[config.mk]
export PLATFORM = ihp-sg13g2
export DESIGN_NAME = player_bullet_ctrl
export DESIGN_NICKNAME = d
export VERILOG_FILES = /design/src/rtl/player_bullet_ctrl_pkg.sv /design/src/rtl/player_bullet_ctrl_edge.sv /design/src/rtl/player_bullet_ctrl.sv
export SDC_FILE = /design/constraint.sdc
export NUM_CORES = 1
export LEC_CHECK = 0
export ABC_AREA = 1
export BUFFER_PORTS_ARGS = -buffer_cell sg13g2_buf_4
export CAP_MARGIN = 40
export CORE_UTILIZATION = 40
export DETAILED_ROUTE_END_ITERATION = 16
export PLACE_DENSITY_LB_ADDON = 0.15
export SYNTH_ARGS = -nofsm -noshare
export SYNTH_HDL_FRONTEND = slang
export SYNTH_SLANG_ARGS = --single-unit
[constraint.sdc]
create_clock -name clk -period 2.3 [get_ports clk]
set_input_delay 0.46 -clock clk [delete_from_list [all_inputs] [get_ports clk]]
set_output_delay 0.46 -clock clk [all_outputs]
set_load 0.02 [all_outputs]
[src/rtl/player_bullet_ctrl_pkg.sv]
// rtl/player_bullet_ctrl_pkg.sv - shared game constants and bullet state encoding
package player_bullet_ctrl_pkg;

    localparam int SCREEN_W = 640;
    localparam int SCREEN_H = 480;
    localparam int COORD_W  = 10;

    typedef enum logic [1:0] {
        IDLE     = 2'd0,
        FLYING   = 2'd1,
        COOLDOWN = 2'd2
    } bullet_state_t;

endpackage

[src/rtl/player_bullet_ctrl_edge.sv]
// rtl/player_bullet_ctrl_edge.sv - one-flop rising-edge detector for synchronised buttons
module edge_detect_rise (
    input  logic clk,
    input  logic rst,
    input  logic din,
    output logic rise
);

    logic din_q;
    logic din_d;

    always_comb begin
        din_d = din;
    end

    always_ff @(posedge clk or posedge rst) begin
        if (rst) begin
            din_q <= 1'b0;
        end else begin
            din_q <= din_d;
        end
    end

    assign rise = din & ~din_q;

endmodule

[src/rtl/player_bullet_ctrl.sv]
// rtl/player_bullet_ctrl.sv - single player bullet: launch on fire, climb per move_tick, retire on hit or top exit
module player_bullet_ctrl #(
    parameter int BULLET_SPEED   = 4,
    parameter int X_OFFSET       = 20,
    parameter int LAUNCH_DY      = 10,
    parameter int COOLDOWN_TICKS = 8,
    parameter int SCREEN_W       = player_bullet_ctrl_pkg::SCREEN_W
) (
    input  logic                                   clk,
    input  logic                                   rst,
    input  logic                                   move_tick,
    input  logic                                   fire,
    input  logic [player_bullet_ctrl_pkg::COORD_W-1:0] player_x,
    input  logic [player_bullet_ctrl_pkg::COORD_W-1:0] player_y,
    input  logic                                   hit,
    output logic [player_bullet_ctrl_pkg::COORD_W-1:0] b_x,
    output logic [player_bullet_ctrl_pkg::COORD_W-1:0] b_y,
    output logic                                   bullet_en,
    output logic                                   shot
);

    import player_bullet_ctrl_pkg::*;

    localparam int CNT_W = (COOLDOWN_TICKS < 1) ? 1 : $clog2(COOLDOWN_TICKS + 1);

    localparam logic [COORD_W:0]   X_MAX     = (COORD_W + 1)'(SCREEN_W - 1);
    localparam logic [COORD_W:0]   X_OFF     = (COORD_W + 1)'(X_OFFSET);
    localparam logic [COORD_W-1:0] DY        = COORD_W'(LAUNCH_DY);
    localparam logic [COORD_W-1:0] SPEED     = COORD_W'(BULLET_SPEED);
    localparam logic [CNT_W-1:0]   CNT_RELOAD = CNT_W'(COOLDOWN_TICKS);

    bullet_state_t      state_q, state_d;
    logic [CNT_W-1:0]   cnt_q, cnt_d;
    logic [COORD_W-1:0] b_x_q, b_x_d;
    logic [COORD_W-1:0] b_y_q, b_y_d;
    logic               bullet_en_q, bullet_en_d;
    logic               shot_q, shot_d;

    logic               fire_rise;
    logic [COORD_W:0]   launch_x_wide;
    logic [COORD_W-1:0] launch_x;
    logic [COORD_W-1:0] launch_y;

    edge_detect_rise u_fire_edge (
        .clk  (clk),
        .rst  (rst),
        .din  (fire),
        .rise (fire_rise)
    );

    // One extra bit on the x sum so a nose past the right edge clamps instead of wrapping.
    always_comb begin
        launch_x_wide = {1'b0, player_x} + X_OFF;
        launch_x      = (launch_x_wide > X_MAX) ? X_MAX[COORD_W-1:0] : launch_x_wide[COORD_W-1:0];
        launch_y      = (player_y < DY) ? '0 : player_y - DY;
    end

    always_comb begin
        state_d     = state_q;
        cnt_d       = cnt_q;
        b_x_d       = b_x_q;
        b_y_d       = b_y_q;
        bullet_en_d = bullet_en_q;
        shot_d      = 1'b0;

        case (state_q)
            IDLE: begin
                if (fire_rise) begin
                    b_x_d       = launch_x;
                    b_y_d       = launch_y;
                    bullet_en_d = 1'b1;
                    shot_d      = 1'b1;
                    state_d     = FLYING;
                end
            end
            FLYING: begin
                // A hit wins over a simultaneous move so b_y freezes where the judge saw it.
                if (hit || (move_tick && (b_y_q < SPEED))) begin
                    bullet_en_d = 1'b0;
                    cnt_d       = CNT_RELOAD;
                    state_d     = COOLDOWN;
                end else if (move_tick) begin
                    b_y_d = b_y_q - SPEED;
                end
            end
            COOLDOWN: begin
                if (cnt_q == '0) begin
                    state_d = IDLE;
                end else if (move_tick) begin
                    cnt_d = cnt_q - 1'b1;
                end
            end
            default: begin
                state_d     = IDLE;
                bullet_en_d = 1'b0;
            end
        endcase
    end

    always_ff @(posedge clk or posedge rst) begin
        if (rst) begin
            state_q     <= IDLE;
            cnt_q       <= '0;
            b_x_q       <= '0;
            b_y_q       <= '0;
            bullet_en_q <= 1'b0;
            shot_q      <= 1'b0;
        end else begin
            state_q     <= state_d;
            cnt_q       <= cnt_d;
            b_x_q       <= b_x_d;
            b_y_q       <= b_y_d;
            bullet_en_q <= bullet_en_d;
            shot_q      <= shot_d;
        end
    end

    assign b_x       = b_x_q;
    assign b_y       = b_y_q;
    assign bullet_en = bullet_en_q;
    assign shot      = shot_q;

endmodule

Word level (Yosys, flattened, before mapping):

Index checks and enable logic that the tools add are counted.

* bits in registers: 29
* bits in latches: 0
* bits in writable memories: 0
* bits in read-only memories: 0
* bits of input ports: 25
* output and inout bits: 22
* word-level logic and storage cells: 56
* memories: 0

* add/subtract/negate cells: 4
* $mul: 0
* divide/modulo/power cells: 0
* order comparisons: 3
* eq/ne operators: 9
* shift operators: 0
* mux-type cells: 19
* bitwise operators: 3
* reduce and logical (&&, ||, !) cells: 11

Operators by type and width (number)
* 10-bit 2-to-1 mux: 5
* 10-bit one-hot mux with 2 select lines: 1
* 2-bit != test (second input constant): 7
* 4-bit 2-to-1 mux: 3
* 10-bit by 5-bit adder with 11-bit output (second input constant): 1
* 11-bit by 10-bit > comparator with 1-bit output (second input constant): 1
* 10-bit by 3-bit less-than comparator with 1-bit output (second input constant): 1
* 10-bit by 4-bit less-than comparator with 1-bit output (second input constant): 1
* 10-bit by 3-bit subtractor with 10-bit output (second input constant): 1
* 10-bit by 4-bit subtractor with 10-bit output (second input constant): 1
* 4-bit one-hot mux with 2 select lines: 1
* 4-bit AND reduction: 2
* 2-bit 2-to-1 mux: 3
* 2-bit one-hot mux with 3 select lines: 1
* 3-bit AND reduction: 2
* 4-bit zero test: 1
* 1-bit 2-to-1 mux: 4
* 2-bit nonzero test: 2
* 4-bit by 1-bit subtractor with 4-bit output (second input constant): 1
* 1-bit one-hot mux with 3 select lines: 1
* 2-bit by 1-bit == test with 1-bit output (second input constant): 1
* 2-bit == test (second input constant): 1
* 2-bit zero test: 1
* 1-bit inverter: 2
* 4 further kinds: 4

Depth between registers and ports, before layout:

Gate-level depths: netlist of run 1.

* depth after elaboration: 5
* mapped depth: 11

Modules after synthesis:

Synthesis of run 1 repeated with hierarchy kept, for this count alone.

* cells, all modules: 216
* area total of the unflattened synthesis: 2977.2 um^2

Modules (own cells, without submodules)
* player_bullet_ctrl: times used 1, cells each 212, area an instance 2904.6 um^2, seq. area each 1371.7 um^2
* edge_detect_rise: times used 1, cells each 4, area an instance 72.6 um^2, seq. area each 49.0 um^2

Worst setup path after synthesis of run 1:

No wires, ideal clock.

* path kind: input-to-reg
* start: input player_y[1] (netlist bit)
* end: register b_y_q[8] (netlist: b_y[8])
* library setup time: 0.120 ns
* arrival time: 1.239 ns
* required time: 2.180 ns
* slack: 0.942 ns
* stages on the path: 10
* path buffers: 0
* path through: nor2_1 nor2b_1 nor3_2 nand4_1 nand2_1 nand2_2 nand2_1 nand2_1 nand2_1 nand2_1

* cells in the longest elaborated chain, start to end: 4

Ends and longest elaborated chain
* start: declaration: RTL line player_bullet_ctrl.sv:14 `input logic [player_bullet_ctrl_pkg::COORD_W-1:0] player_y,`
* 10-bit by 4-bit subtractor with 10-bit output / 10-bit by 4-bit less-than comparator with 1-bit output (equally long branches): RTL line player_bullet_ctrl.sv:55 `launch_y = (player_y < DY) ? '0 : player_y - DY;`
* 10-bit 2-to-1 mux (*): RTL line player_bullet_ctrl.sv:55
* 10-bit 2-to-1 mux (*): RTL line player_bullet_ctrl.sv:68 `if (fire_rise) begin`
* 10-bit one-hot mux with 2 select lines (*): RTL line player_bullet_ctrl.sv:66 `case (state_q)`
* end signal: assignment: RTL line player_bullet_ctrl.sv:112 `b_y_q <= b_y_d;`
* end: declaration: RTL line player_bullet_ctrl.sv:35 `logic [COORD_W-1:0] b_y_q, b_y_d;`

Every way passes the cells marked *; elsewhere a longest branch is shown, timed or not. The select of a mux whose other input is x is not followed.
A chain may end at the register's enable or synchronous reset.

Worst setup path in the final report of run 1:

* start: register b_y_q[2] (netlist: b_y[2])
* end: register b_y_q[2] (netlist: b_y[2])

* cells in the longest elaborated chain, start to end: 5

Ends and longest elaborated chain
* 10-bit by 3-bit less-than comparator with 1-bit output: RTL line player_bullet_ctrl.sv:78 `if (hit || (move_tick && (b_y_q < SPEED))) begin`
* 1-bit logical AND: RTL line player_bullet_ctrl.sv:78
* 1-bit logical OR: RTL line player_bullet_ctrl.sv:78
* 2-bit != test (no source line)
* 4-bit AND reduction (no source line)

Several ways; a longest one is shown, not always the timed one. The select of a mux whose other input is x is not followed.

==> results of run 1 <==
-- Yosys cell counts (4+ instances only) --
master    number  area [µm²]
nand2b_1       8       72.58
xnor2_1        5       72.58
nand3_1       16       145.2
a21o_1         4       50.80
a21oi_1        8       72.58
inv_1         27       147.0
dfrbpq_1      29        1421
nand2_1       56       406.4
o21ai_1       16       145.2
nor2b_1        4       36.29
a22oi_1        6       65.09
nor2_1        13       94.35
-- area by class of cell --
cell class                 count  area, µm²
fill                         426       3286
sequential                    29       1421
multi-input combinational    152       1350
timing repair buffer          57      747.5
inverter                      28      154.2
clock buffer                   9      130.6
clock inverter                 3      16.33
-- sequential cells by signal (all words and copies together) (netlist names) --
register / count
shot: 1
cnt_q: 4
u_fire_edge.din_q: 1
bullet_en: 1
b_x: 10
b_y: 10
state_q: 2
-- cell families (layout without fill, tap and decap cells) --
group	after synthesis	count (layout)	share of synthesized area, %
flip-flops	29	29	48.07
buffers and inverters	32	97	6.262
XOR/XNOR	6	6	2.947
AND/OR/NAND/NOR	112	112	31.43
AO/OA/AOI/OAI	34	34	11.29
-- worst register-to-register path, delay by kind of cell (launching register included) --
family	cells	stage delay, ns
buf+inv	1	0.17
flops	1	0.22
simple gates	10	1.01
-- final timing paths --
path / startpoint / endpoint / slack (ns)
worst min register to register: cnt_q[3]$_DFFE_PP0P_ / cnt_q[3]$_DFFE_PP0P_ / 0.29
max in group asynchronous: rst / shot$_DFF_PP0_ / 1.27
min in group asynchronous: rst / b_x[4]$_DFFE_PP0P_ / 0.61
worst max-delay path: b_y[2]$_DFFE_PP0P_ / b_y[2]$_DFFE_PP0P_ / 0.77
worst min-delay path: cnt_q[3]$_DFFE_PP0P_ / cnt_q[3]$_DFFE_PP0P_ / 0.29
worst max register to register: b_y[2]$_DFFE_PP0P_ / b_y[2]$_DFFE_PP0P_ / 0.77
-- power by group --
group / internal (W) / switching (W) / total [W]
logic: 0.000338 / 0.000361 / 0.000698
registers: 0.000972 / 0.000103 / 0.00108
clock network: 0.000147 / 0.000124 / 0.000271
-- per-layer routing --
metal | wire (µm) | vias to the layer above
Metal5 | 0 | -
Metal2 | 2928 | 642
Metal3 | 2661 | 23
Metal1 | - | 833
Metal4 | 168 | 0
-- metrics by stage --
stage / util [%] / power, W / instance area [µm²] / hold slack (ns)
2_1_floorplan: - / 0.001469 / 2956 / 0.2659
5_1_grt: 53.75 / 0.002183 / 3819 / 0.3072
3_3_place_gp: 51.69 / 0.001786 / 3672 / 0.2765
3_5_place_dp: 51.69 / 0.001791 / 3672 / 0.2803
4_1_cts: 53.75 / 0.002068 / 3819 / 0.2914
6_report: 53.75 / 0.002045 / 3819 / 0.2859
==> results.ini, run 1 <==
[outcome]
outcome=completed

[finish]
final_cell_mix=nand2_1, buf_4, inv_1
antenna_cells=0
drive_above_1_share_pct=23.38
final_nets=302
area_growth_pct=29.22
stdcell_count=278
layout_commonest_cell=nand2_1

[floorplanning]
ios=47
core_um2=7105
nWellTaps=0
dieArea_um2=14630
initial_core_util_pct=41.60
fp.dieW_um=121.0
rows=22
die_h_um=121.0

[cts]
cts_num_sinks=29
cts_tree=built
clk_latency_ns=0.21
clockRootBuffer=buf_4
cts_max_level=3
cts_resized=0
cts_buffers=9
clk_pin_slew_ns=0.04
cts_hold_buf=0
clockBufferDepth=2
cts_setup_buffers=0

[sta]
tns_ns=0
fin_crit_ns=1.533
fmax_ghz=0.6523
drv_fanout=0
setup_viol=0
slew_headroom_pct=88.00
setup_ws_ns=0.7669
hold_viol=0
worst_pin_slew_ns=0.3009
slew_viol_final=0
min_period_over_period_pct=66.66
rsz0062_at_grt=false
clock_skew_ns=0.002758

[logic_synthesis]
ys.flop_type=dfrbpq_1
ys_seq_area_share_pct=48.07
synth_warnings=1
synth_area_um2=2956
syn_avg_cell_area_um2=13.88
ys_ff_latch=29
syn_inst=213
synth.distinct_cells=25
syn_nets=238

[routing]
ant_nets=0
vias_per_cell=5.388
drc=0
firstDrtPassIters=4
wirelength_um=5758
route.detailed.wl_per_inst_um=20.71
drtIter0Drc=57
via_count=1498

[place]
place_congestion=0.5144
dp_cells=266
numPortBuffers=46
dp_hpwl_um=4621
place_ws_ns=0.6418

[setup_path]
crit_arrival_ns=1.64
crit_slowest_cell=dfrbpq_1
worstPathCellList=nor2_2, nand3_1, nor2_2, nand2b_2, nor2_2, nand2b_2, nand3_1, buf_1, nand2_2, nand2_1, nand2_1
path_depth=11
startpoint_type=flip-flop
crit_fanout=8
slowest_delay_ns=0.22
crit_family=simple AND/OR/NAND/NOR gates
crit_path_end_kind=flip-flop
crit_type=reg -> reg
crit_buf_inv=1
ff2ff_path_depth=11
cp_common_cell=nor2_2
cp.required_ns=2.40

[grt]
grt_antenna_before_repair=0
grt_pass1_wl_um=9453
grt_usage_pct=6.027
metal3_usage_pct=10.02
grt_max_degree=9
top_usage_layer=Metal2
gr-usage-metal4_pct=0.2944
gr-usage-metal2_pct=14.30
first_global_vias=1625
overflow=0

[power]
irDropWorstVdd_v=0.009316
p_per_area_nw_per_um2=535.4
p_leak_nw=225.1

[min_path]
hold_path_class=reg -> reg
hold_path_depth=2

[run]
maxCapViolations=0

Power figures use the tool's default switching activity.
==> run 2, diff against run 1 <==
Clock period 2.3 ns to 1.5 ns, I/O delays scaled along.
==> run 2 against run 1 <==
  * Final area rose by 1.9%
  * Largest cell class unchanged
  * Die area did not move
  * Via count rose by 2.9%
  * Sequential share of layout area fell by 0.65 points
  * Power rose by 55%
  * Clock-buffer cell count did not move
  * Critical path depth did not move
==> results.ini, run 2 (synthesis gave the netlist of run 1 again) <==
[finish]
regArea_um2=1422
drive_above_1_share_pct=24.04
final_nets=311
area_growth_pct=31.68
fillers=436
antenna_cells=0
final_cell_mix=nand2_1, buf_4, inv_1
layout_commonest_cell=nand2_1
post-route-util_pct=54.78
multi_input_area_um2=1350
stdcell_count=287

[routing]
wirelength_um=5954
firstDrtPassIters=4
via_count=1541
vias_per_cell=5.369
ant_nets=0
drc=0
route.detailed.wl_per_inst_um=20.75
drtIter0Drc=62

[floorplanning]
initial_core_util_pct=41.60
ios=47
nWellTaps=0
fp.dieW_um=121.0
dieArea_um2=14630
core_um2=7105
rows=22
die_h_um=121.0

[sta]
min_period_over_period_pct=89.80
worst_pin_slew_ns=0.2561
drv_fanout=0
setup_viol=0
fmax_ghz=0.7424
fin_crit_ns=1.347
slew_headroom_pct=89.79
clock_skew_ns=0.003412
whs_ns=0.1765
slew_viol_final=0
hold_viol=0

[setup_path]
crit_type=reg -> reg
crit_path_end_kind=flip-flop
worstPathCellList=nor2_2, nand3_1, nor2_2, nand2b_2, nor2_2, nand2b_2, o21ai_1, buf_2, nand2_1, nand2_1, nand2_1
crit_arrival_ns=1.45
crit_slowest_cell=dfrbpq_1
slowest_delay_ns=0.22
crit_fanout=5
cp.required_ns=1.60
startpoint_type=flip-flop

[cts]
clockRootBuffer=buf_4
clk_pin_slew_ns=0.04
cts_tree=built
cts_max_level=3
clk_latency_ns=0.22
cts_hold_buf=0
cts_buffers=9
cts_num_sinks=29
clockBufferDepth=2

[grt]
grt_pass1_wl_um=9763
grt_max_degree=9
first_global_vias=1604
grt_usage_pct=6.070
grt_antenna_before_repair=0
overflow=0

[run]
maxCapViolations=0

[place]
dp_cells=271
dp_hpwl_um=4779
place_congestion=0.5118
numPortBuffers=46

[power]
p_leak_nw=219.6
p_per_area_nw_per_um2=815.3
irDropWorstVdd_v=0.007842
p_total_w=0.003173

[min_path]
hold_path_class=in -> reg

[outcome]
outcome=completed

## run 2: timing repair
action,CTS,global route
setup buffers,0,4
gates resized for setup,0,2
endpoints found under the setup margin,0,15
## run 2: critical path, delay by kind of cell (launching register included)
kind / cells / cell delay (ns)
flip-flops: 1 / 0.22
buffers and inverters: 1 / 0.13
AO/OA/AOI/OAI: 1 / 0.14
AND/OR/NAND/NOR: 9 / 0.74
## run 2: worst paths after layout
kind,startpoint,end,slack (ns),cells past startpoint
hold reg to reg,cnt_q[3]$_DFFE_PP0P_,cnt_q[3]$_DFFE_PP0P_,0.29,2
min in group asynchronous,rst,b_x[3]$_DFFE_PP0P_,0.38,2
setup reg to reg,b_y[3]$_DFFE_PP0P_,bullet_en$_DFFE_PP0P_,0.15,11
hold / removal,fire,u_fire_edge.din_q$_DFF_PP0_,0.18,1
setup / recovery,b_y[3]$_DFFE_PP0P_,bullet_en$_DFFE_PP0P_,0.15,11
max in group asynchronous,rst,b_y[6]$_DFFE_PP0P_,0.80,3
## run 2: through the flow
| stage | TNS [ns] | area, µm² | worst slack [ns] |
|---|---|---|---|
| floorplan | 0 | 2956 | 0.2327 |
| global placement | 0 | 3710 | 0.06155 |
| detailed placement | 0 | 3710 | 0.04520 |
| CTS | 0 | 3857 | 0.01226 |
| global route | -0.03974 | 3892 | -0.01733 |
| finish | 0 | 3892 | 0.1529 |
## run 2: layout make-up
| class | instances | share of cell area, % |
|---|---|---|
| clock buffers | 9 | 3.357 |
| flip-flops and latches | 29 | 36.55 |
| inverters | 28 | 3.963 |
| clock inverters | 3 | 0.4196 |
| repair buffers | 66 | 21.03 |
| multi-input cells | 152 | 34.69 |
## run 2: where the power goes
group	switching, W	internal, W
Clock	0.000186	0.000225
Sequential	0.000161	0.00149
Combinational	0.000571	0.000537
## run 2: metal layers
metal | wire, µm | up-vias | GRT usage (%)
Metal5 | 0 | - | 0
Metal1 | - | 847 | -
Metal2 | 3201 | 671 | 15.11
Metal4 | 125 | 0 | 0
Metal3 | 2626 | 23 | 9.770
